Note: the PDK is modified. The flow below ran on ASAP7 with modified .lib files, in which the cells' delays, pin capacitances and power were randomly rescaled. The results are therefore not those of the original ASAP7. The other PDK files (.lef, .gds, wire RC) are unchanged.

<file path="config.mk">
export PLATFORM = asap7
export DESIGN_NAME = muldiv_arbiter
export DESIGN_NICKNAME = d
export VERILOG_FILES = /design/src/rtl/muldiv_arbiter.sv
export SDC_FILE = /design/constraint.sdc
export NUM_CORES = 1
export LEC_CHECK = 0
export ABC_CLOCK_PERIOD_IN_PS = 460
export BC_NLDM_LIB_FILES = /design/modified/asap7sc7p5t_AO_RVT_FF_nldm_211120.lib /design/modified/asap7sc7p5t_INVBUF_RVT_FF_nldm_220122.lib /design/modified/asap7sc7p5t_OA_RVT_FF_nldm_211120.lib /design/modified/asap7sc7p5t_SIMPLE_RVT_FF_nldm_211120.lib /design/modified/asap7sc7p5t_SEQ_RVT_FF_nldm_220123.lib
export BUFFER_PORTS_ARGS = -buffer_cell BUFx4_ASAP7_75t_R
export CORE_ASPECT_RATIO = 0.5
export CORE_MARGIN = 0.75
export CORE_UTILIZATION = 60
export CORNER = BC
export CTS_BUF_LIST = BUFx4_ASAP7_75t_R BUFx8_ASAP7_75t_R BUFx16f_ASAP7_75t_R
export DETAILED_ROUTE_END_ITERATION = 10
export PLACE_DENSITY = 0.86
export SLEW_MARGIN = 20
export SYNTH_ARGS = -nofsm -noshare
export SYNTH_HDL_FRONTEND = slang
export SYNTH_SLANG_ARGS = --single-unit
export TNS_END_PERCENT = 100
</file>
<file path="constraint.sdc">
# times in ps, capacitances in fF
create_clock -name clk -period 460 [get_ports clk]
set_input_delay 92 -clock clk [delete_from_list [all_inputs] [get_ports clk]]
set_output_delay 92 -clock clk [all_outputs]
set_load 3 [all_outputs]
</file>
<file path="src/rtl/muldiv_arbiter.sv">
// ============================================================================
// muldiv_arbiter: two-requester round-robin front end for one iterative
// RISC-V M-extension multiply/divide engine. Optional macro: MULDIV_ALTOPS_EN.
// Revision: 1.0
// ============================================================================
`default_nettype none

module muldiv_arbiter #(
  parameter int   WIDTH        = 32,
  parameter logic RR_RESET_PTR = 1'b0
) (
  input  logic                 clk,
  input  logic                 rst_n,
  input  logic [1:0]           req_valid_i,
  output logic [1:0]           req_ready_o,
  input  logic [5:0]           req_op_i,
  input  logic [2*WIDTH-1:0]   req_rs1_i,
  input  logic [2*WIDTH-1:0]   req_rs2_i,
  input  logic [9:0]           req_rd_i,
  input  logic                 flush_i,
  output logic                 resp_valid_o,
  input  logic                 resp_ready_i,
  output logic                 resp_id_o,
  output logic [4:0]           resp_rd_o,
  output logic [WIDTH-1:0]     resp_data_o,
  output logic                 busy_o
);

  localparam int               CNT_W = $clog2(WIDTH + 1);
  localparam logic [CNT_W-1:0] ITERS = CNT_W'(WIDTH);

  typedef enum logic [1:0] {
    IDLE  = 2'd0,
    ITER  = 2'd1,
    FIXUP = 2'd2,
    RESP  = 2'd3
  } state_e;

  state_e             state_q;
  logic               rr_ptr_q;
  logic [2:0]         op_q;
  logic [4:0]         rd_q;
  logic               id_q;
  logic               neg_q;
  logic               spec_q;
  logic [WIDTH-1:0]   opnd_q;
  logic [2*WIDTH-1:0] acc_q;
  logic [CNT_W-1:0]   cnt_q;
  logic               resp_valid_q;
  logic               resp_id_q;
  logic [4:0]         resp_rd_q;
  logic [WIDTH-1:0]   resp_data_q;

  // Selected-request decode
  logic               gnt_id;
  logic [2:0]         op_sel;
  logic [WIDTH-1:0]   rs1_sel;
  logic [WIDTH-1:0]   rs2_sel;
  logic [4:0]         rd_sel;
  logic               n1;
  logic               n2;
  logic [WIDTH-1:0]   abs1;
  logic [WIDTH-1:0]   abs2;
  logic               neg_sel;
  logic               spec_sel;
  logic [WIDTH-1:0]   spec_res;

  logic [2*WIDTH-1:0] acc_d;
  logic [WIDTH-1:0]   res_d;

  always_comb begin
    req_ready_o = 2'b00;
    if (rst_n && (state_q == IDLE) && !flush_i) begin
      case (req_valid_i)
        2'b01:   req_ready_o = 2'b01;
        2'b10:   req_ready_o = 2'b10;
        2'b11:   req_ready_o = rr_ptr_q ? 2'b10 : 2'b01;
        default: req_ready_o = 2'b00;
      endcase
    end
  end

  assign gnt_id  = req_ready_o[1];
  assign op_sel  = gnt_id ? req_op_i[5:3] : req_op_i[2:0];
  assign rs1_sel = gnt_id ? req_rs1_i[2*WIDTH-1:WIDTH] : req_rs1_i[WIDTH-1:0];
  assign rs2_sel = gnt_id ? req_rs2_i[2*WIDTH-1:WIDTH] : req_rs2_i[WIDTH-1:0];
  assign rd_sel  = gnt_id ? req_rd_i[9:5] : req_rd_i[4:0];

  always_comb begin
    logic s1;
    logic s2;
    logic div0;
    logic ovf;
    s1   = (op_sel == 3'd1) || (op_sel == 3'd2) || (op_sel == 3'd4) || (op_sel == 3'd6);
    s2   = (op_sel == 3'd1) || (op_sel == 3'd4) || (op_sel == 3'd6);
    n1   = s1 & rs1_sel[WIDTH-1];
    n2   = s2 & rs2_sel[WIDTH-1];
    abs1 = n1 ? -rs1_sel : rs1_sel;
    abs2 = n2 ? -rs2_sel : rs2_sel;
    // Remainder follows the dividend; everything else follows the sign product.
    neg_sel = op_sel[2] && op_sel[1] ? n1 : (n1 ^ n2);
    div0 = op_sel[2] && (rs2_sel == '0);
    ovf  = (op_sel == 3'd4 || op_sel == 3'd6) &&
           (rs1_sel == {1'b1, {(WIDTH-1){1'b0}}}) && (rs2_sel == '1);
`ifdef MULDIV_ALTOPS_EN
    spec_sel = 1'b1;
    case (op_sel)
      3'd0:    spec_res = (rs1_sel + rs2_sel) ^ WIDTH'(32'h5876063e);
      3'd1:    spec_res = (rs1_sel + rs2_sel) ^ WIDTH'(32'hf6583fb7);
      3'd2:    spec_res = (rs1_sel - rs2_sel) ^ WIDTH'(32'hecfbe137);
      3'd3:    spec_res = (rs1_sel + rs2_sel) ^ WIDTH'(32'h949ce5e8);
      3'd4:    spec_res = (rs1_sel - rs2_sel) ^ WIDTH'(32'h7f8529ec);
      3'd5:    spec_res = (rs1_sel - rs2_sel) ^ WIDTH'(32'h10e8fd70);
      3'd6:    spec_res = (rs1_sel - rs2_sel) ^ WIDTH'(32'h8da68fa5);
      default: spec_res = (rs1_sel - rs2_sel) ^ WIDTH'(32'h3138d0e1);
    endcase
`else
    spec_sel = div0 | ovf;
    if (div0)
      spec_res = op_sel[1] ? rs1_sel : '1;
    else
      spec_res = op_sel[1] ? '0 : rs1_sel;
`endif
  end

  // One engine step: acc holds {partial/remainder, multiplier/quotient}.
  always_comb begin
    logic [WIDTH:0] sum;
    logic [WIDTH:0] trial;
    sum   = {1'b0, acc_q[2*WIDTH-1:WIDTH]} + {1'b0, (acc_q[0] ? opnd_q : '0)};
    trial = {acc_q[2*WIDTH-1:WIDTH], acc_q[WIDTH-1]} - {1'b0, opnd_q};
    if (!op_q[2])
      acc_d = {sum, acc_q[WIDTH-1:1]};
    else if (!trial[WIDTH])
      acc_d = {trial[WIDTH-1:0], acc_q[WIDTH-2:0], 1'b1};
    else
      acc_d = {acc_q[2*WIDTH-2:WIDTH-1], acc_q[WIDTH-2:0], 1'b0};
  end

  always_comb begin
    logic [2*WIDTH-1:0] prod;
    logic [WIDTH-1:0]   rem;
    prod = neg_q ? -acc_q : acc_q;
    rem  = neg_q ? -acc_q[2*WIDTH-1:WIDTH] : acc_q[2*WIDTH-1:WIDTH];
    if (spec_q)
      res_d = acc_q[WIDTH-1:0];
    else begin
      case (op_q)
        3'd0, 3'd4, 3'd5: res_d = prod[WIDTH-1:0];
        3'd1, 3'd2, 3'd3: res_d = prod[2*WIDTH-1:WIDTH];
        default:          res_d = rem;
      endcase
    end
  end

  always_ff @(posedge clk or negedge rst_n) begin
    if (!rst_n) begin
      state_q      <= IDLE;
      rr_ptr_q     <= RR_RESET_PTR;
      op_q         <= 3'd0;
      rd_q         <= 5'd0;
      id_q         <= 1'b0;
      neg_q        <= 1'b0;
      spec_q       <= 1'b0;
      opnd_q       <= '0;
      acc_q        <= '0;
      cnt_q        <= '0;
      resp_valid_q <= 1'b0;
      resp_id_q    <= 1'b0;
      resp_rd_q    <= 5'd0;
      resp_data_q  <= '0;
    end else begin
      case (state_q)
        IDLE: begin
          if (|req_ready_o) begin
            rr_ptr_q <= ~gnt_id;
            op_q     <= op_sel;
            rd_q     <= rd_sel;
            id_q     <= gnt_id;
            neg_q    <= neg_sel;
            spec_q   <= spec_sel;
            if (spec_sel) begin
              acc_q   <= {{WIDTH{1'b0}}, spec_res};
              state_q <= FIXUP;
            end else begin
              opnd_q  <= op_sel[2] ? abs2 : abs1;
              acc_q   <= {{WIDTH{1'b0}}, (op_sel[2] ? abs1 : abs2)};
              cnt_q   <= ITERS;
              state_q <= ITER;
            end
          end
        end
        ITER: begin
          if (flush_i) begin
            state_q <= IDLE;
          end else begin
            acc_q <= acc_d;
            cnt_q <= cnt_q - 1'b1;
            if (cnt_q == CNT_W'(1))
              state_q <= FIXUP;
          end
        end
        FIXUP: begin
          if (flush_i) begin
            state_q <= IDLE;
          end else begin
            resp_data_q  <= res_d;
            resp_rd_q    <= rd_q;
            resp_id_q    <= id_q;
            resp_valid_q <= 1'b1;
            state_q      <= RESP;
          end
        end
        RESP: begin
          if (flush_i || resp_ready_i) begin
            resp_valid_q <= 1'b0;
            state_q      <= IDLE;
          end
        end
        default: state_q <= IDLE;
      endcase
    end
  end

  assign resp_valid_o = resp_valid_q;
  assign resp_id_o    = resp_id_q;
  assign resp_rd_o    = resp_rd_q;
  assign resp_data_o  = resp_data_q;
  assign busy_o       = (state_q != IDLE);

endmodule

`default_nettype wire

</file>
<file path="asap7_excerpts/config.mk">
# Excerpt of asap7/config.mk
# A value set with ?= is a default, which the design's own settings replace.
export DONT_USE_CELLS          = *x1p*_ASAP7* *xp*_ASAP7*
export DONT_USE_CELLS          += SDF* ICG*
export MIN_ROUTING_LAYER       ?= M2
export MIN_CLK_ROUTING_LAYER   ?= M4
export MAX_ROUTING_LAYER       ?= M7
</file>
<file path="asap7_excerpts/tech.lef">
# Excerpt of asap7/lef/asap7_tech_1x_201209.lef
LAYER M1
  TYPE ROUTING ;
  DIRECTION VERTICAL ;
  PITCH 0.036 ;
  WIDTH 0.018 ;
END M1
LAYER M2
  TYPE ROUTING ;
  DIRECTION HORIZONTAL ;
  WIDTH 0.018 ;
  PITCH 0.045 0.036 ;
END M2
LAYER M3
  TYPE ROUTING ;
  DIRECTION VERTICAL ;
  PITCH 0.036 ;
  WIDTH 0.018 ;
END M3
LAYER M4
  TYPE ROUTING ;
  DIRECTION HORIZONTAL ;
  PITCH 0.048 ;
  WIDTH 0.024 ;
END M4
LAYER M5
  TYPE ROUTING ;
  DIRECTION VERTICAL ;
  PITCH 0.048 ;
  WIDTH 0.024 ;
END M5
LAYER M6
  TYPE ROUTING ;
  DIRECTION HORIZONTAL ;
  PITCH 0.064 ;
  WIDTH 0.032 ;
END M6
LAYER M7
  TYPE ROUTING ;
  DIRECTION VERTICAL ;
  PITCH 0.064 ;
  WIDTH 0.032 ;
  TYPE ROUTING ;
  DIRECTION VERTICAL ;
END M7
# Excerpt of asap7/lef/asap7sc7p5t_28_R_1x_220121a.lef
SITE asap7sc7p5t
  CLASS CORE ;
  SIZE 0.054 BY 0.270 ;
END asap7sc7p5t
</file>
<file path="asap7_excerpts/setRC.tcl">
# Excerpt of asap7/setRC.tcl
# kohm/um and fF/um, for estimates until the routed wires are extracted.
set_layer_rc -layer M2 -resistance 4.62311E-02 -capacitance 1.84542E-01
set_layer_rc -layer M3 -resistance 3.63251E-02 -capacitance 1.53955E-01
set_layer_rc -layer M4 -resistance 2.03083E-02 -capacitance 1.89434E-01
set_layer_rc -layer M5 -resistance 1.93005E-02 -capacitance 1.71593E-01
set_layer_rc -layer M6 -resistance 1.18619E-02 -capacitance 1.76146E-01
set_layer_rc -layer M7 -resistance 1.25311E-02 -capacitance 1.47030E-01
set_wire_rc -signal -resistance 3.23151E-02 -capacitance 1.73323E-01
set_wire_rc -clock -resistance 5.13971E-02 -capacitance 1.44549E-01
</file>
<file path="asap7_excerpts/modified/cells.lib">
/* modified .lib (not the original values) */
/* Excerpt of the modified library that the flow read. It holds, for a selection of cell families,
   the type with the most instances after synthesis of run 1. It also covers part of the worst setup
   path after synthesis of run 1. Delay tables are given for some arcs of that path, cut to the rows
   and columns near its slews and loads. The other tables are samples, cut to their first index
   points. Units and nominal conditions, the same in each file, are given once. Other cells,
   attributes and tables are omitted. */
/* /design/modified/asap7sc7p5t_AO_RVT_FF_nldm_211120.lib (modified) */
library (asap7sc7p5t_AO_RVT_FF_nldm_211120) {
  delay_model : table_lookup;
  capacitive_load_unit (1,ff);
  leakage_power_unit : "1pW";
  time_unit : "1ps";
  voltage_unit : "1V";
  input_threshold_pct_fall : 50;
  input_threshold_pct_rise : 50;
  nom_voltage : 0.77;
  output_threshold_pct_fall : 50;
  output_threshold_pct_rise : 50;
  slew_lower_threshold_pct_fall : 10;
  slew_lower_threshold_pct_rise : 10;
  slew_upper_threshold_pct_fall : 90;
  slew_upper_threshold_pct_rise : 90;
  lu_table_template (delay_template_7x7_x1) {
    variable_1 : input_net_transition;
    variable_2 : total_output_net_capacitance;
  }
  power_lut_template (power_template_7x7_x1) {
    variable_1 : input_transition_time;
    variable_2 : total_output_net_capacitance;
  }
  cell (AO21x1_ASAP7_75t_R) {
    area : 0.08748;
    leakage_power () {
      value : 109.9;
    }
    pin (Y) {
      direction : output;
      function : "(A1 * A2) + (B)";
      timing () {
        related_pin : "A1";
        timing_sense : positive_unate;
        timing_type : combinational;
        cell_rise (delay_template_7x7_x1) {
          index_1 ("5, 10, 20");
          index_2 ("0.72, 1.44, 2.88");
          values ( \
            "6.76803, 8.01658, 10.2529", \
            "7.24993, 8.50053, 10.7339", \
            "8.04782, 9.32129, 11.5784" \
          );
        }
      }
      internal_power () {
        related_pin : "B";
        when : "(!A1 * !A2)";
        rise_power (power_template_7x7_x1) {
          index_1 ("5, 10, 20");
          index_2 ("0.72, 1.44, 2.88");
          values ( \
            "0.123317, 0.129119, 0.13415", \
            "0.117396, 0.12217, 0.127377", \
            "0.113929, 0.118256, 0.123756" \
          );
        }
      }
    }
    pin (A1) {
      direction : input;
      capacitance : 0.582808;
    }
    pin (A2) {
      direction : input;
      capacitance : 0.596123;
    }
    pin (B) {
      direction : input;
      capacitance : 0.596395;
    }
  }
}
/* /design/modified/asap7sc7p5t_INVBUF_RVT_FF_nldm_220122.lib (modified) */
library (asap7sc7p5t_INVBUF_RVT_FF_nldm_211120) {
  lu_table_template (delay_template_7x7_x1) {
    variable_1 : input_net_transition;
    variable_2 : total_output_net_capacitance;
  }
  cell (BUFx2_ASAP7_75t_R) {
    area : 0.0729;
    leakage_power () {
      value : 90.4577;
    }
    pin (Y) {
      direction : output;
      function : "A";
      timing () {
        related_pin : "A";
        timing_sense : positive_unate;
        timing_type : combinational;
        cell_rise (delay_template_7x7_x1) {
          index_1 ("5, 10, 20, 40");
          index_2 ("5.76, 11.52");
          values ( \
            "18.6695, 26.1967", \
            "20.1619, 27.6878", \
            "22.7886, 30.3134", \
            "26.472, 34.0685" \
          );
        }
      }
    }
    pin (A) {
      direction : input;
      capacitance : 0.605894;
    }
  }
  cell (INVx1_ASAP7_75t_R) {
    area : 0.04374;
    leakage_power () {
      value : 32.6162;
    }
    pin (Y) {
      direction : output;
      function : "!A";
    }
    pin (A) {
      direction : input;
      capacitance : 0.55381;
    }
  }
  cell (INVx3_ASAP7_75t_R) {
    area : 0.0729;
    pin (Y) {
      direction : output;
      function : "!A";
      timing () {
        related_pin : "A";
        timing_sense : negative_unate;
        timing_type : combinational;
        cell_rise (delay_template_7x7_x1) {
          index_1 ("5, 10");
          index_2 ("2.88, 5.76");
          values ( \
            "3.72971, 5.43769", \
            "4.78098, 6.56921" \
          );
        }
      }
    }
    pin (A) {
      direction : input;
      capacitance : 1.58715;
    }
  }
}
/* /design/modified/asap7sc7p5t_OA_RVT_FF_nldm_211120.lib (modified) */
library (asap7sc7p5t_OA_RVT_FF_nldm_211120) {
  lu_table_template (delay_template_7x7_x1) {
    variable_1 : input_net_transition;
    variable_2 : total_output_net_capacitance;
  }
  cell (OA21x2_ASAP7_75t_R) {
    area : 0.10206;
    leakage_power () {
      value : 98.2662;
    }
    pin (Y) {
      direction : output;
      function : "(A1 * B) + (A2 * B)";
      timing () {
        related_pin : "A1";
        timing_sense : positive_unate;
        timing_type : combinational;
        cell_rise (delay_template_7x7_x1) {
          index_1 ("5, 10, 20");
          index_2 ("1.44, 2.88");
          values ( \
            "8.52125, 9.89998", \
            "9.31748, 10.6965", \
            "10.8441, 12.2089" \
          );
        }
      }
    }
    pin (A1) {
      direction : input;
      capacitance : 0.537971;
    }
    pin (A2) {
      direction : input;
      capacitance : 0.564186;
    }
    pin (B) {
      direction : input;
      capacitance : 0.553599;
    }
  }
}
/* /design/modified/asap7sc7p5t_SIMPLE_RVT_FF_nldm_211120.lib (modified) */
library (asap7sc7p5t_SIMPLE_RVT_FF_nldm_250407) {
  lu_table_template (delay_template_7x7) {
    variable_1 : input_net_transition;
    variable_2 : total_output_net_capacitance;
  }
  power_lut_template (power_template_7x7) {
    variable_1 : input_transition_time;
    variable_2 : total_output_net_capacitance;
  }
  cell (AND2x2_ASAP7_75t_R) {
    area : 0.08748;
    cell_leakage_power : 88.6478;
    leakage_power () {
      value : 88.6478;
    }
    pin (Y) {
      direction : output;
      function : "(A * B)";
      timing () {
        related_pin : "B";
        timing_sense : positive_unate;
        timing_type : combinational;
        cell_fall (delay_template_7x7) {
          index_1 ("5, 10");
          index_2 ("1.44, 2.88, 5.76");
          values ( \
            "7.80046, 9.05666, 11.1961", \
            "8.72004, 9.97634, 12.1177" \
          );
        }
      }
    }
    pin (A) {
      direction : input;
      capacitance : 0.571182;
    }
    pin (B) {
      direction : input;
      capacitance : 0.582781;
    }
  }
  cell (MAJx2_ASAP7_75t_R) {
    area : 0.13122;
    cell_leakage_power : 141.65;
    leakage_power () {
      value : 141.65;
    }
    pin (Y) {
      direction : output;
      function : "(A * B) + (A * C) + (B * C)";
      timing () {
        related_pin : "A";
        timing_sense : positive_unate;
        timing_type : combinational;
        cell_rise (delay_template_7x7) {
          index_1 ("5, 10, 20");
          index_2 ("1.44, 2.88");
          values ( \
            "14.5688, 16.8228", \
            "15.835, 18.0856", \
            "18.3398, 20.5836" \
          );
        }
      }
    }
    pin (A) {
      direction : input;
      capacitance : 0.66669;
    }
    pin (B) {
      direction : input;
      capacitance : 1.26321;
    }
    pin (C) {
      direction : input;
      capacitance : 1.08783;
    }
  }
  cell (NAND2x1_ASAP7_75t_R) {
    area : 0.08748;
    cell_leakage_power : 68.6414;
    leakage_power () {
      value : 68.6414;
    }
    pin (Y) {
      direction : output;
      function : "(!A) + (!B)";
      timing () {
        related_pin : "A";
        timing_sense : negative_unate;
        timing_type : combinational;
        cell_rise (delay_template_7x7) {
          index_1 ("5, 10");
          index_2 ("0.72, 1.44, 2.88");
          values ( \
            "5.19581, 6.53732, 9.14503", \
            "6.29397, 7.64349, 10.269" \
          );
        }
      }
    }
    pin (A) {
      direction : input;
      capacitance : 1.12214;
    }
    pin (B) {
      direction : input;
      capacitance : 1.12377;
    }
  }
  cell (NOR2x1_ASAP7_75t_R) {
    area : 0.08748;
    cell_leakage_power : 55.9649;
    leakage_power () {
      value : 55.9649;
    }
    pin (Y) {
      direction : output;
      function : "(!A * !B)";
      timing () {
        related_pin : "A";
        timing_sense : negative_unate;
        timing_type : combinational;
        cell_rise (delay_template_7x7) {
          index_1 ("5, 10, 20");
          index_2 ("0.72, 1.44, 2.88");
          values ( \
            "3.70679, 4.73882, 6.75734", \
            "4.37261, 5.43758, 7.4662", \
            "5.2304, 6.50014, 8.75426" \
          );
        }
      }
    }
    pin (A) {
      direction : input;
      capacitance : 0.871552;
    }
    pin (B) {
      direction : input;
      capacitance : 0.883352;
    }
  }
  cell (OR3x1_ASAP7_75t_R) {
    area : 0.08748;
    cell_leakage_power : 82.2716;
    leakage_power () {
      value : 82.2716;
    }
    pin (Y) {
      direction : output;
      function : "(A) + (B) + (C)";
    }
    pin (A) {
      direction : input;
      capacitance : 0.568715;
    }
    pin (B) {
      direction : input;
      capacitance : 0.533473;
    }
    pin (C) {
      direction : input;
      capacitance : 0.562253;
    }
  }
  cell (OR5x1_ASAP7_75t_R) {
    area : 0.11664;
    pin (Y) {
      direction : output;
      function : "(A) + (B) + (C) + (D) + (E)";
      timing () {
        related_pin : "E";
        timing_sense : positive_unate;
        timing_type : combinational;
        cell_fall (delay_template_7x7) {
          index_1 ("5, 10");
          index_2 ("0.72, 1.44, 2.88");
          values ( \
            "24.2614, 26.7062, 30.673", \
            "24.9048, 27.3435, 31.3187" \
          );
        }
      }
    }
    pin (A) {
      direction : input;
      capacitance : 0.493586;
    }
    pin (B) {
      direction : input;
      capacitance : 0.454556;
    }
    pin (C) {
      direction : input;
      capacitance : 0.452812;
    }
    pin (D) {
      direction : input;
      capacitance : 0.453166;
    }
    pin (E) {
      direction : input;
      capacitance : 0.488635;
    }
  }
  cell (TIEHIx1_ASAP7_75t_R) {
    area : 0.04374;
    cell_leakage_power : 0.527556;
    leakage_power () {
      value : 0.527556;
    }
    pin (H) {
      direction : output;
      function : "1";
    }
  }
  cell (XNOR2x2_ASAP7_75t_R) {
    area : 0.16038;
    cell_leakage_power : 148.19;
    leakage_power () {
      value : 148.19;
    }
    pin (Y) {
      direction : output;
      function : "(A * B) + (!A * !B)";
      timing () {
        related_pin : "A";
        timing_sense : non_unate;
        timing_type : combinational;
        cell_rise (delay_template_7x7) {
          index_1 ("5, 10, 20");
          index_2 ("1.44, 2.88");
          values ( \
            "17.2103, 19.0922", \
            "18.1693, 20.0557", \
            "19.8477, 21.7317" \
          );
        }
      }
      internal_power () {
        related_pin : "B";
        rise_power (power_template_7x7) {
          index_1 ("5, 10");
          index_2 ("1.44, 2.88, 5.76");
          values ( \
            "1.46064, 1.48369, 1.50325", \
            "1.44668, 1.46835, 1.48911" \
          );
        }
      }
    }
    pin (A) {
      direction : input;
      capacitance : 0.844147;
    }
    pin (B) {
      direction : input;
      capacitance : 0.791185;
    }
  }
}
/* /design/modified/asap7sc7p5t_SEQ_RVT_FF_nldm_220123.lib (modified) */
library (asap7sc7p5t_SEQ_RVT_FF_nldm_220123) {
  lu_table_template (delay_template_7x7) {
    variable_1 : input_net_transition;
    variable_2 : total_output_net_capacitance;
  }
  power_lut_template (passive_power_template_7x1) {
    variable_1 : input_transition_time;
  }
  cell (DFFASRHQNx1_ASAP7_75t_R) {
    area : 0.37908;
    leakage_power () {
      value : 152.537;
    }
    pin (QN) {
      direction : output;
      function : "IQN";
      timing () {
        related_pin : "CLK";
        timing_sense : non_unate;
        timing_type : rising_edge;
        cell_rise (delay_template_7x7) {
          index_1 ("5, 10");
          index_2 ("0.72, 1.44, 2.88");
          values ( \
            "36.9439, 40.4758, 46.3054", \
            "38.459, 42.001, 47.8334" \
          );
        }
      }
    }
    pin (CLK) {
      direction : input;
      capacitance : 0.387427;
      internal_power () {
        when : "(!D * !RESETN * !SETN * !QN)";
        rise_power (passive_power_template_7x1) {
          index_1 ("5, 10");
          values ( \
            "0.31443, 0.30988" \
          );
        }
      }
    }
    pin (D) {
      direction : input;
      capacitance : 0.48004;
    }
    pin (RESETN) {
      direction : input;
      capacitance : 0.61824;
    }
    pin (SETN) {
      direction : input;
      capacitance : 0.896634;
    }
    ff (IQN,IQNN) {
      clear : "!SETN";
      clocked_on : "CLK";
      next_state : "!D";
      preset : "!RESETN";
    }
  }
}
</file>
# results with the modified .lib
* The excerpt's cells in the synthesized netlist of run 1
** Instances and area
- AO21x1 :: number 282, area of all instances 24.669 um^2
- XNOR2x2 :: number 240, area of all instances 38.491 um^2
- AND2x2 :: number 224, area of all instances 19.596 um^2
- BUFx2 :: number 204, area of all instances 14.872 um^2
- NAND2x1 :: number 171, area of all instances 14.959 um^2
- DFFASRHQNx1 :: number 155, area of all instances 58.757 um^2
- INVx1 :: number 155, area of all instances 6.780 um^2
- OA21x2 :: number 119, area of all instances 12.145 um^2
- OR3x1 :: number 105, area of all instances 9.185 um^2
- NOR2x1 :: number 86, area of all instances 7.523 um^2
- MAJx2 :: number 48, area of all instances 6.299 um^2
- OR5x1 :: number 15, area of all instances 1.750 um^2
- INVx3 :: number 2, area of all instances 0.146 um^2
- TIEHIx1 :: number 1, area of all instances 0.044 um^2
- other types (33) :: number 788, area of all instances 93.604 um^2
- all cells :: number 2595, area of all instances 308.819 um^2

* Slew, load and delay along the worst setup path after synthesis of run 1
No wires, ideal clock.
** Start of the path
- Path kind :: in2out
- Arrival at the input port :: 92.0 ps
** Arc by arc
- AND2x2 :: pins B -> Y, transitions fall -> fall, slew at the input 0.0 ps, load capacitance 0.49 fF, arc delay 6.1 ps
- OR5x1 :: pins E -> Y, transitions fall -> fall, slew at the input 2.9 ps, load capacitance 1.40 fF, arc delay 26.3 ps
- BUFx6f :: pins A -> Y, transitions fall -> fall, slew at the input 11.6 ps, load capacitance 7.01 fF, arc delay 15.6 ps
- INVx3 :: pins A -> Y, transitions fall -> rise, slew at the input 9.1 ps, load capacitance 4.98 fF, arc delay 5.9 ps
- BUFx2 :: pins A -> Y, transitions rise -> rise, slew at the input 8.1 ps, load capacitance 6.02 fF, arc delay 19.9 ps
- BUFx2 :: pins A -> Y, transitions rise -> rise, slew at the input 20.1 ps, load capacitance 6.08 fF, arc delay 23.2 ps
- BUFx2 :: pins A -> Y, transitions rise -> rise, slew at the input 20.5 ps, load capacitance 6.24 fF, arc delay 23.5 ps
- BUFx2 :: pins A -> Y, transitions rise -> rise, slew at the input 20.9 ps, load capacitance 7.65 fF, arc delay 25.4 ps
** End of the path
- Arrival :: 237.9 ps
- Data required time :: 368.0 ps
- Path slack :: 130.1 ps

# results with the modified .lib
==> impl_metrics.json, run 1 <==
{
  "status": "finished clean",
  "grt_setup_unrepaired": "false",
  "vias_per_cell": 9.31,
  "syn_inst": 2595,
  "cts_resized": 0,
  "critPathSlowestCell": "DFFASRHQNx1",
  "ys.warnings.count": 1,
  "overflow": 0,
  "ir_drop_mv": 8.70,
  "grt_max_degree": 116,
  "synth_seq_cells": 155,
  "max_freq_mhz": 2450,
  "cpMostUsedCell": "OR4x1",
  "slew_headroom": 0.163,
  "clk_latency_ps": 62,
  "netlist_area_um2": 309,
  "nets": 2906,
  "cts_tree": "built",
  "crit_path_start": "state_q[0]",
  "path_cells": "AND2x4, INVx3, OR5x2, BUFx6f, AND2x2, OR4x1, OR4x1, OR4x1, OA31x2, NAND2x1, BUFx6f, AOI21x1",
  "fin_tns_setup_ps": 0,
  "hpwlAfterDp_um": 6800,
  "core_um2": 511,
  "worst_setup_path_start_kind": "register",
  "antenna_cells": 0,
  "track_usage": 0.175,
  "drive_gt1_frac": 0.412,
  "dp_cells": 2883,
  "gp_congestion": 0.678,
  "hold_class": "register to register",
  "worstSetupPathType": "register to register",
  "synth_cell_types": 47,
  "avgSynthCellArea_um2": 0.119,
  "drt-total-wl_um": 8810,
  "slew_violations": 0,
  "vias": 27100,
  "cts-root-buf": "BUFx8",
  "dieWidth_um": 33.6,
  "cp_data_required_time_ps": 514,
  "clock-sinks": 155,
  "syn_to_final_growth_pct": 7.76,
  "path_max_fanout": 55,
  "skew_ps": 6.18,
  "clkTransAtPathRegs_ps": 10,
  "ctsHoldBuffers": 0,
  "path_delay_family": "simple AND/OR/NAND/NOR gates",
  "grt_pass1_wl_um": 12900,
  "reg2reg_from": "state_q[0]",
  "cts_inserted_buffers": 17,
  "dieArea_um2": 589,
  "maxCapViolations": 0,
  "setup_viol_count_final": 0,
  "regArea_um2": 58.8,
  "wire_per_inst_um": 3.02,
  "die_h_um": 17.5,
  "hold_violations": 0,
  "ys_seq_area_frac": 0.190,
  "crit_buf_inv": 3,
  "n_fill_cell": 2550,
  "multi_input_area_um2": 226,
  "cts_setup_buffers": 0,
  "first_global_vias": 22800,
  "io_pins": 192,
  "setup.worst_path.end_class": "register",
  "worst_slew_pin_slew_ps": 268,
  "critPathMaxStageDelay_ps": 67,
  "power_density_nw_per_um2": 21100,
  "min_period_over_period": 0.886,
  "dr.pass1.iters": 5,
  "arrival_ps": 462,
  "clockBufferDepth": 2,
  "remaining_drc_errors": 0,
  "p_leak_uw": 0.223,
  "initial_core_util": 0.604,
  "stdcell_count": 2915,
  "cts_htree_levels": 4,
  "min_from": "resp_data_o[6]",
  "num_rows": 59,
  "finalCriticalPeriod_ps": 407,
  "ant_nets": 0,
  "port_buffers": 191,
  "drt_iter0_markers": 924
}
worst paths after layout:
| kind | end | slack, ps | cells past startpoint |
|---|---|---|---|
| max | opnd_q[11] | 53 | 12 |
| min | resp_data_o[6] | 33 | 1 |
| max reg2reg | opnd_q[11] | 53 | 12 |
| min reg2reg | resp_data_o[6] | 33 | 1 |
| max in group asynchronous | opnd_q[21] | 273 | 3 |
| min in group asynchronous | resp_data_o[20] | 53 | 2 |
flip-flops by register name, indices dropped and copies added, names as in the netlist, 2 cells and up:
register / flops
rd_q: 5
resp_data_o: 32
op_q: 3
state_q: 2
cnt_q: 6
acc_q: 64
opnd_q: 32
resp_rd_o: 5
power breakdown:
group	internal, uW	switching (uW)	leakage [uW]	total, uW
clock network	385	238	0.00731	623
registers	795	524	0.0146	1320
logic	3040	2050	0.201	5090
cell usage after synthesis, drive strengths merged:
library cell  count  area, um2
AND2            225       19.7
AND3             87       7.61
AND4             81       8.27
AND5             25       2.92
AO21            282       24.7
AO211             1      0.233
AO22              8       1.05
AO221            67       9.77
AO222             4      0.700
AO31              5       1.17
AO32             42       4.90
AO33              1      0.146
AOI21            75       8.75
AOI211           10       1.75
AOI22             6      0.875
AOI221            5       1.02
BUF             225       17.0
DFFASRHQN       155       58.8
FA                2      0.408
INV             157       6.93
MAJ              48       6.30
NAND2           172       15.1
NAND3             9       1.44
NOR2             86       7.52
NOR3             12       1.92
OA21            119       12.1
OA211           103       12.0
OA22              7       1.02
OA222             6       1.05
OA31              5       1.09
OA33              3      0.437
OAI21            38       4.43
OAI22             6      0.875
OR2              85       7.44
OR3             105       9.19
OR4              29       2.96
OR5              15       1.75
TIEHI             1     0.0437
XNOR2           243       39.0
XOR2             40       6.42
placed cells by master (no fill, tap or decap), drive strengths merged, types with 5 or more instances in the layout:
master | netlist | layout
AND2 | 225 | 225
AND3 | 87 | 87
AND4 | 81 | 81
AND5 | 25 | 25
AO21 | 282 | 282
AO22 | 8 | 8
AO221 | 67 | 67
AO31 | 5 | 5
AO32 | 42 | 42
AOI21 | 75 | 75
AOI211 | 10 | 10
AOI22 | 6 | 6
AOI221 | 5 | 5
BUF | 225 | 231
DFFASRHQN | 155 | 155
INV | 157 | 165
MAJ | 48 | 48
NAND2 | 172 | 172
NAND3 | 9 | 9
NOR2 | 86 | 86
NOR3 | 12 | 12
OA21 | 119 | 119
OA211 | 103 | 103
OA22 | 7 | 7
OA222 | 6 | 6
OA31 | 5 | 5
OAI21 | 38 | 38
OAI22 | 6 | 6
OR2 | 85 | 85
OR3 | 105 | 105
OR4 | 29 | 29
OR5 | 15 | 15
TIEHI | 1 | 155
XNOR2 | 243 | 243
XOR2 | 40 | 40
kinds of logic (layout without fill, tap and decap cells):
family                   after synthesis  in the layout  synth area share
AO/OA/AOI/OAI                        793            793             0.285
AND/OR/NAND/NOR                      931            931             0.278
buffers and inverters                382            400            0.0775
adder cells (fa/ha/maj)               50             50            0.0217
other                                  1            155          0.000142
flip-flops                           155            155             0.190
XOR/XNOR                             283            283             0.147
per-layer routing:
layer  part of all wire  vias up  GRT usage  wire length [um]
M4                 0.20      345     0.0791              1780
M1                    -     9384          -                 -
M3                 0.45     3190      0.332              4000
M2                 0.31    14200      0.412              2720
M5                0.033       20     0.0352               293
M6              0.00079        0          0                 7
M7                    0        -          0                 0
worst register-to-register path, stage by stage, from the launching register on:
cell,delay (ps)
DFFASRHQNx1,67
AND2x4,16
INVx3,4
OR5x2,44
BUFx6f,32
AND2x2,39
OR4x1,22
OR4x1,26
OR4x1,27
OA31x2,24
NAND2x1,56
BUFx6f,34
AOI21x1,10
area by class of cell:
cell class	instances	area share
clock inverter	12	0.00605
sequential	155	0.177
tap	148	0.0130
timing repair buffer	211	0.0656
tie	155	0.0204
multi-input combinational	2057	0.679
inverter	157	0.0208
clock buffer	20	0.0182
stage by stage:
stage	cell area, um2	hold WS (ps)	total power [uW]	worst slack (ps)	utilization
final	333	33.2	7030	52.6	0.651
after global routing	333	34.3	7170	49.9	0.651
after CTS	333	33.4	6920	71.0	0.651
after detailed placement	325	33.2	6300	44.8	0.635
after global placement	325	32.8	6250	47.8	0.635
after floorplan	316	31.9	5760	130	-
Note: power is estimated with default switching activity, not from simulation.
==> run 2: changes to the inputs <==
RECOVER_POWER = 50   (was not set)
# results with the modified .lib
==> impl_metrics.json, run 2 (synthesized netlist as in run 1, its figures left out) <==
{
  "status": "finished, violations left",
  "violations": "slew limit",
  "layout_commonest_cell": "AO21x1",
  "grt_pass1_wl_um": 12900,
  "utilization": 0.651,
  "setup.worst_path.end_class": "register",
  "cts_tree": "built",
  "syn_to_final_growth_pct": 7.73,
  "dieWidth_um": 33.6,
  "r2r_end": "opnd_q[11]",
  "hold_class": "register to register",
  "num_rows": 59,
  "vias": 27100,
  "cts-root-buf": "BUFx8",
  "slew_headroom": -0.189,
  "clockBufferDepth": 2,
  "cts_setup_buffers": 0,
  "die_h_um": 17.5,
  "clk_latency_ps": 62,
  "wl_m4_um": 1790,
  "regMostFlops": "acc_q",
  "path_max_fanout": 55,
  "skew_ps": 5.96,
  "wl_m3_um": 3990,
  "cts_inserted_buffers": 17,
  "max_freq_mhz": 2410,
  "drt_iter0_markers": 928,
  "worst_setup_path_start_kind": "register",
  "setup_viol_count_final": 0,
  "ant_nets": 0,
  "grt_max_degree": 116,
  "track_usage": 0.175,
  "drt-total-wl_um": 8780,
  "hold_violations": 0,
  "remaining_drc_errors": 0,
  "io_pins": 192,
  "min_period_over_period": 0.904,
  "first_global_vias": 22800,
  "cts_htree_levels": 4,
  "hpwlAfterDp_um": 6800,
  "core_um2": 511,
  "drive_gt1_frac": 0.412,
  "dr.pass1.iters": 5,
  "maxCapViolations": 0,
  "nets": 2906,
  "initial_core_util": 0.604,
  "dp_cells": 2883,
  "dieArea_um2": 589,
  "overflow": 0,
  "ir_drop_mv": 8.70,
  "largest_reg_flops": 64,
  "ctsHoldBuffers": 0,
  "wire_per_inst_um": 3.01,
  "grt_setup_unrepaired": "false",
  "reg2reg_from": "state_q[0]",
  "mostFrequentLayoutCells": "282 x AO21x1, 240 x XNOR2x2, 224 x AND2x2, 192 x BUFx4, 171 x NAND2x1",
  "power_density_nw_per_um2": 21100,
  "slew_violations": 98,
  "antenna_cells": 0,
  "port_buffers": 191,
  "reg2reg_slack_ps": 44,
  "cp_data_required_time_ps": 514,
  "worst_slew_pin_slew_ps": 381,
  "crit_path_start": "state_q[0]",
  "place_ws_ps": 44.8,
  "rr_worst_depth": 12,
  "worstSetupPathType": "register to register",
  "stdcell_count": 2915,
  "crit_end": "opnd_q[11]",
  "arrival_ps": 470,
  "cts_resized": 0,
  "clock-sinks": 155,
  "clkTransAtPathRegs_ps": 10,
  "vias_per_cell": 9.29,
  "drt-m2-wl_um": 2700,
  "fin_tns_setup_ps": 0,
  "finalCriticalPeriod_ps": 416,
  "p_leak_uw": 0.222,
  "gp_congestion": 0.678,
  "finalWorstSetupSlack_ps": 44.3
}
==> run 2: changes by cell type in the layout (fill, tap and decap cells not counted) <==
cell    before  now
BUFx2        0    2
BUFx3       10    9
BUFx6f      10    9
==> run 2: worst max-delay path: stages (launching register included) <==
cell and delay, ps:
DFFASRHQNx1 67, AND2x4 14, INVx3 4, OR5x2 43, BUFx6f 25, AND2x2 17, OR4x1 22, OR4x1 26
OR4x1 26, OA31x2 24, NAND2x1 52, BUFx6f 31, AOI21x1 5
==> run 2: layer usage <==
metal,track usage,vias up
M1,-,9384
M2,0.412,14100
M3,0.332,3235
M4,0.0791,353
M5,0.0352,16
M6,0,2
M7,0,-
==> run 2: worst min path at each step <==
stage | depth (start not counted) | slack, ps | from | to
after detailed placement | 1 | 33 | resp_data_o[4] | resp_data_o[4]
after global routing | 1 | 34 | resp_data_o[6] | resp_data_o[6]
final | 1 | 33 | resp_data_o[6] | resp_data_o[6]
after floorplan | 1 | 32 | resp_data_o[1] | resp_data_o[1]
after CTS | 1 | 33 | resp_data_o[4] | resp_data_o[4]
after global placement | 1 | 33 | resp_data_o[6] | resp_data_o[6]
==> run 2: power by group <==
| part | total, uW | leakage, uW | switching (uW) | internal [uW] |
|---|---|---|---|---|
| Combinational | 5090 | 0.200 | 2050 | 3040 |
| Clock | 621 | 0.00731 | 237 | 384 |
| Sequential | 1320 | 0.0146 | 523 | 796 |
==> run 2: stage by stage <==
| stage | cell area (um2) | power, uW | hold slack [ps] |
|---|---|---|---|
| after global placement | 325 | 6250 | 32.8 |
| final | 333 | 7030 | 33.2 |
| after floorplan | 316 | 5760 | 31.9 |
| after CTS | 333 | 6920 | 33.4 |
| after global routing | 333 | 7170 | 34.3 |
| after detailed placement | 325 | 6300 | 33.2 |
==> run 2: area by class of cell <==
class	count	area [um2]
clock buffer	20	6.05
clock inverter	12	2.01
fill	2551	178
inverter	157	6.93
multi-input combinational	2057	226
sequential	155	58.8
tap	148	4.32
tie	155	6.78
timing repair buffer	211	21.7
==> run 3: changes to the inputs <==
ABC_CLOCK_PERIOD_IN_PS = 520   (was 460)
clock period = 520 ps   (was 460 ps; I/O delays follow)
# results with the modified .lib
==> impl_metrics.json, run 3 (synthesized netlist as in run 1, its figures left out) <==
{
  "status": "finished clean",
  "cts_resized": 0,
  "multi_input_area_um2": 226,
  "arrival_ps": 507,
  "n_fill_cell": 2578,
  "ant_nets": 0,
  "grt_pass1_wl_um": 13000,
  "place_ws_ps": 75.2,
  "drt-total-wl_um": 8830,
  "vias_per_cell": 9.38,
  "crit_buf_inv": 4,
  "dieWidth_um": 33.6,
  "worst_slew_pin_slew_ps": 288,
  "power_density_nw_per_um2": 18700,
  "mostFrequentLayoutCells": "282 x AO21x1, 240 x XNOR2x2, 224 x AND2x2, 193 x BUFx4, 171 x NAND2x1",
  "clockBufferDepth": 2,
  "antenna_cells": 0,
  "io_pins": 192,
  "maxCapViolations": 0,
  "cts_tree": "built",
  "clock-sinks": 155,
  "fin_tns_setup_ps": 0,
  "p_leak_uw": 0.221,
  "ctsHoldBuffers": 0,
  "dieArea_um2": 589,
  "cp_data_required_time_ps": 573,
  "critPathMaxStageDelay_ps": 66,
  "min_period_over_period": 0.874,
  "track_usage": 0.176,
  "finalWorstSetupSlack_ps": 65.7,
  "vias": 27300,
  "syn_to_final_growth_pct": 7.39,
  "cts_htree_levels": 4,
  "path_cells": "AND2x4, INVx1, OR5x2, BUFx6f, BUFx3, OR5x1, NAND2x1, NAND3x1, OR4x1, OA31x2, NAND2x1, BUFx3, AOI21x1",
  "critPathSlowestCell": "DFFASRHQNx1",
  "slew_headroom": 0.100,
  "die_h_um": 17.5,
  "grt_setup_unrepaired": "false",
  "utilization": 0.649,
  "cts_setup_buffers": 0,
  "largest_reg_flops": 64,
  "hpwlAfterDp_um": 6760,
  "path_delay_family": "simple AND/OR/NAND/NOR gates",
  "hold_class": "register to register",
  "clk_latency_ps": 64,
  "layout_commonest_cell": "AO21x1",
  "cts-root-buf": "BUFx8",
  "path_max_fanout": 70,
  "overflow": 0,
  "clkTransAtPathRegs_ps": 10,
  "max_freq_mhz": 2200,
  "setup_viol_count_final": 0,
  "setup.worst_path.end_class": "register",
  "port_buffers": 191,
  "first_global_vias": 23200,
  "initial_core_util": 0.604,
  "drive_gt1_frac": 0.411,
  "grt_max_degree": 107,
  "core_um2": 511,
  "skew_ps": 7.89,
  "nets": 2905,
  "regMostFlops": "acc_q",
  "cts_inserted_buffers": 17,
  "worstSetupPathType": "register to register",
  "worst_setup_path_start_kind": "register",
  "regArea_um2": 58.8,
  "slew_violations": 0,
  "gp_congestion": 0.670,
  "ir_drop_mv": 7.38,
  "hold_violations": 0,
  "remaining_drc_errors": 0,
  "finalCriticalPeriod_ps": 454,
  "drt_iter0_markers": 1088,
  "dr.pass1.iters": 7,
  "wire_per_inst_um": 3.03,
  "num_rows": 59
}
[run 3: path summary, 6_finish.rpt]
path / startpoint / to / slack [ps] / cells after the start
worst min register to register: resp_data_o[6] / resp_data_o[6] / 33 / 1
max in group asynchronous: rst_n / acc_q[9] / 259 / 3
min in group asynchronous: rst_n / resp_data_o[21] / 81 / 2
worst max-delay path: state_q[0] / opnd_q[15] / 66 / 13
worst max register to register: state_q[0] / opnd_q[15] / 66 / 13
worst min-delay path: resp_data_o[6] / resp_data_o[6] / 33 / 1
[run 3: layout make-up]
| class | instances | share of cell area |
|---|---|---|
| clock buffer | 19 | 0.0166 |
| tap | 148 | 0.0130 |
| tie | 155 | 0.0204 |
| timing repair buffer | 210 | 0.0642 |
| clock inverter | 12 | 0.00602 |
| inverter | 157 | 0.0208 |
| multi-input combinational | 2057 | 0.682 |
| sequential | 155 | 0.177 |
[run 3: per-layer routing]
| layer | track usage | vias to the layer above | wire length [um] |
|---|---|---|---|
| M7 | 0 | - | 0 |
| M6 | 0 | 0 | 14 |
| M5 | 0.0355 | 20 | 299 |
| M4 | 0.0774 | 347 | 1820 |
| M3 | 0.331 | 3207 | 3970 |
| M2 | 0.421 | 14400 | 2720 |
| M1 | - | 9378 | - |
[run 3: through the flow]
| step | hold slack (ps) | total power, uW | cells | area (um2) |
|---|---|---|---|---|
| after floorplan | 31.9 | 5100 | 2749 | 316 |
| after global placement | 33.1 | 5520 | 2882 | 324 |
| after detailed placement | 33.3 | 5570 | 2882 | 324 |
| after CTS | 33.4 | 6090 | 2913 | 332 |
| after global routing | 34.7 | 6310 | 2913 | 332 |
| final | 33.3 | 6190 | 2913 | 332 |
[run 3: power by group]
part | leakage (uW) | internal, uW | switching, uW
sequential | 0.0146 | 704 | 464
combinational | 0.200 | 2690 | 1820
clock | 0.00669 | 312 | 206
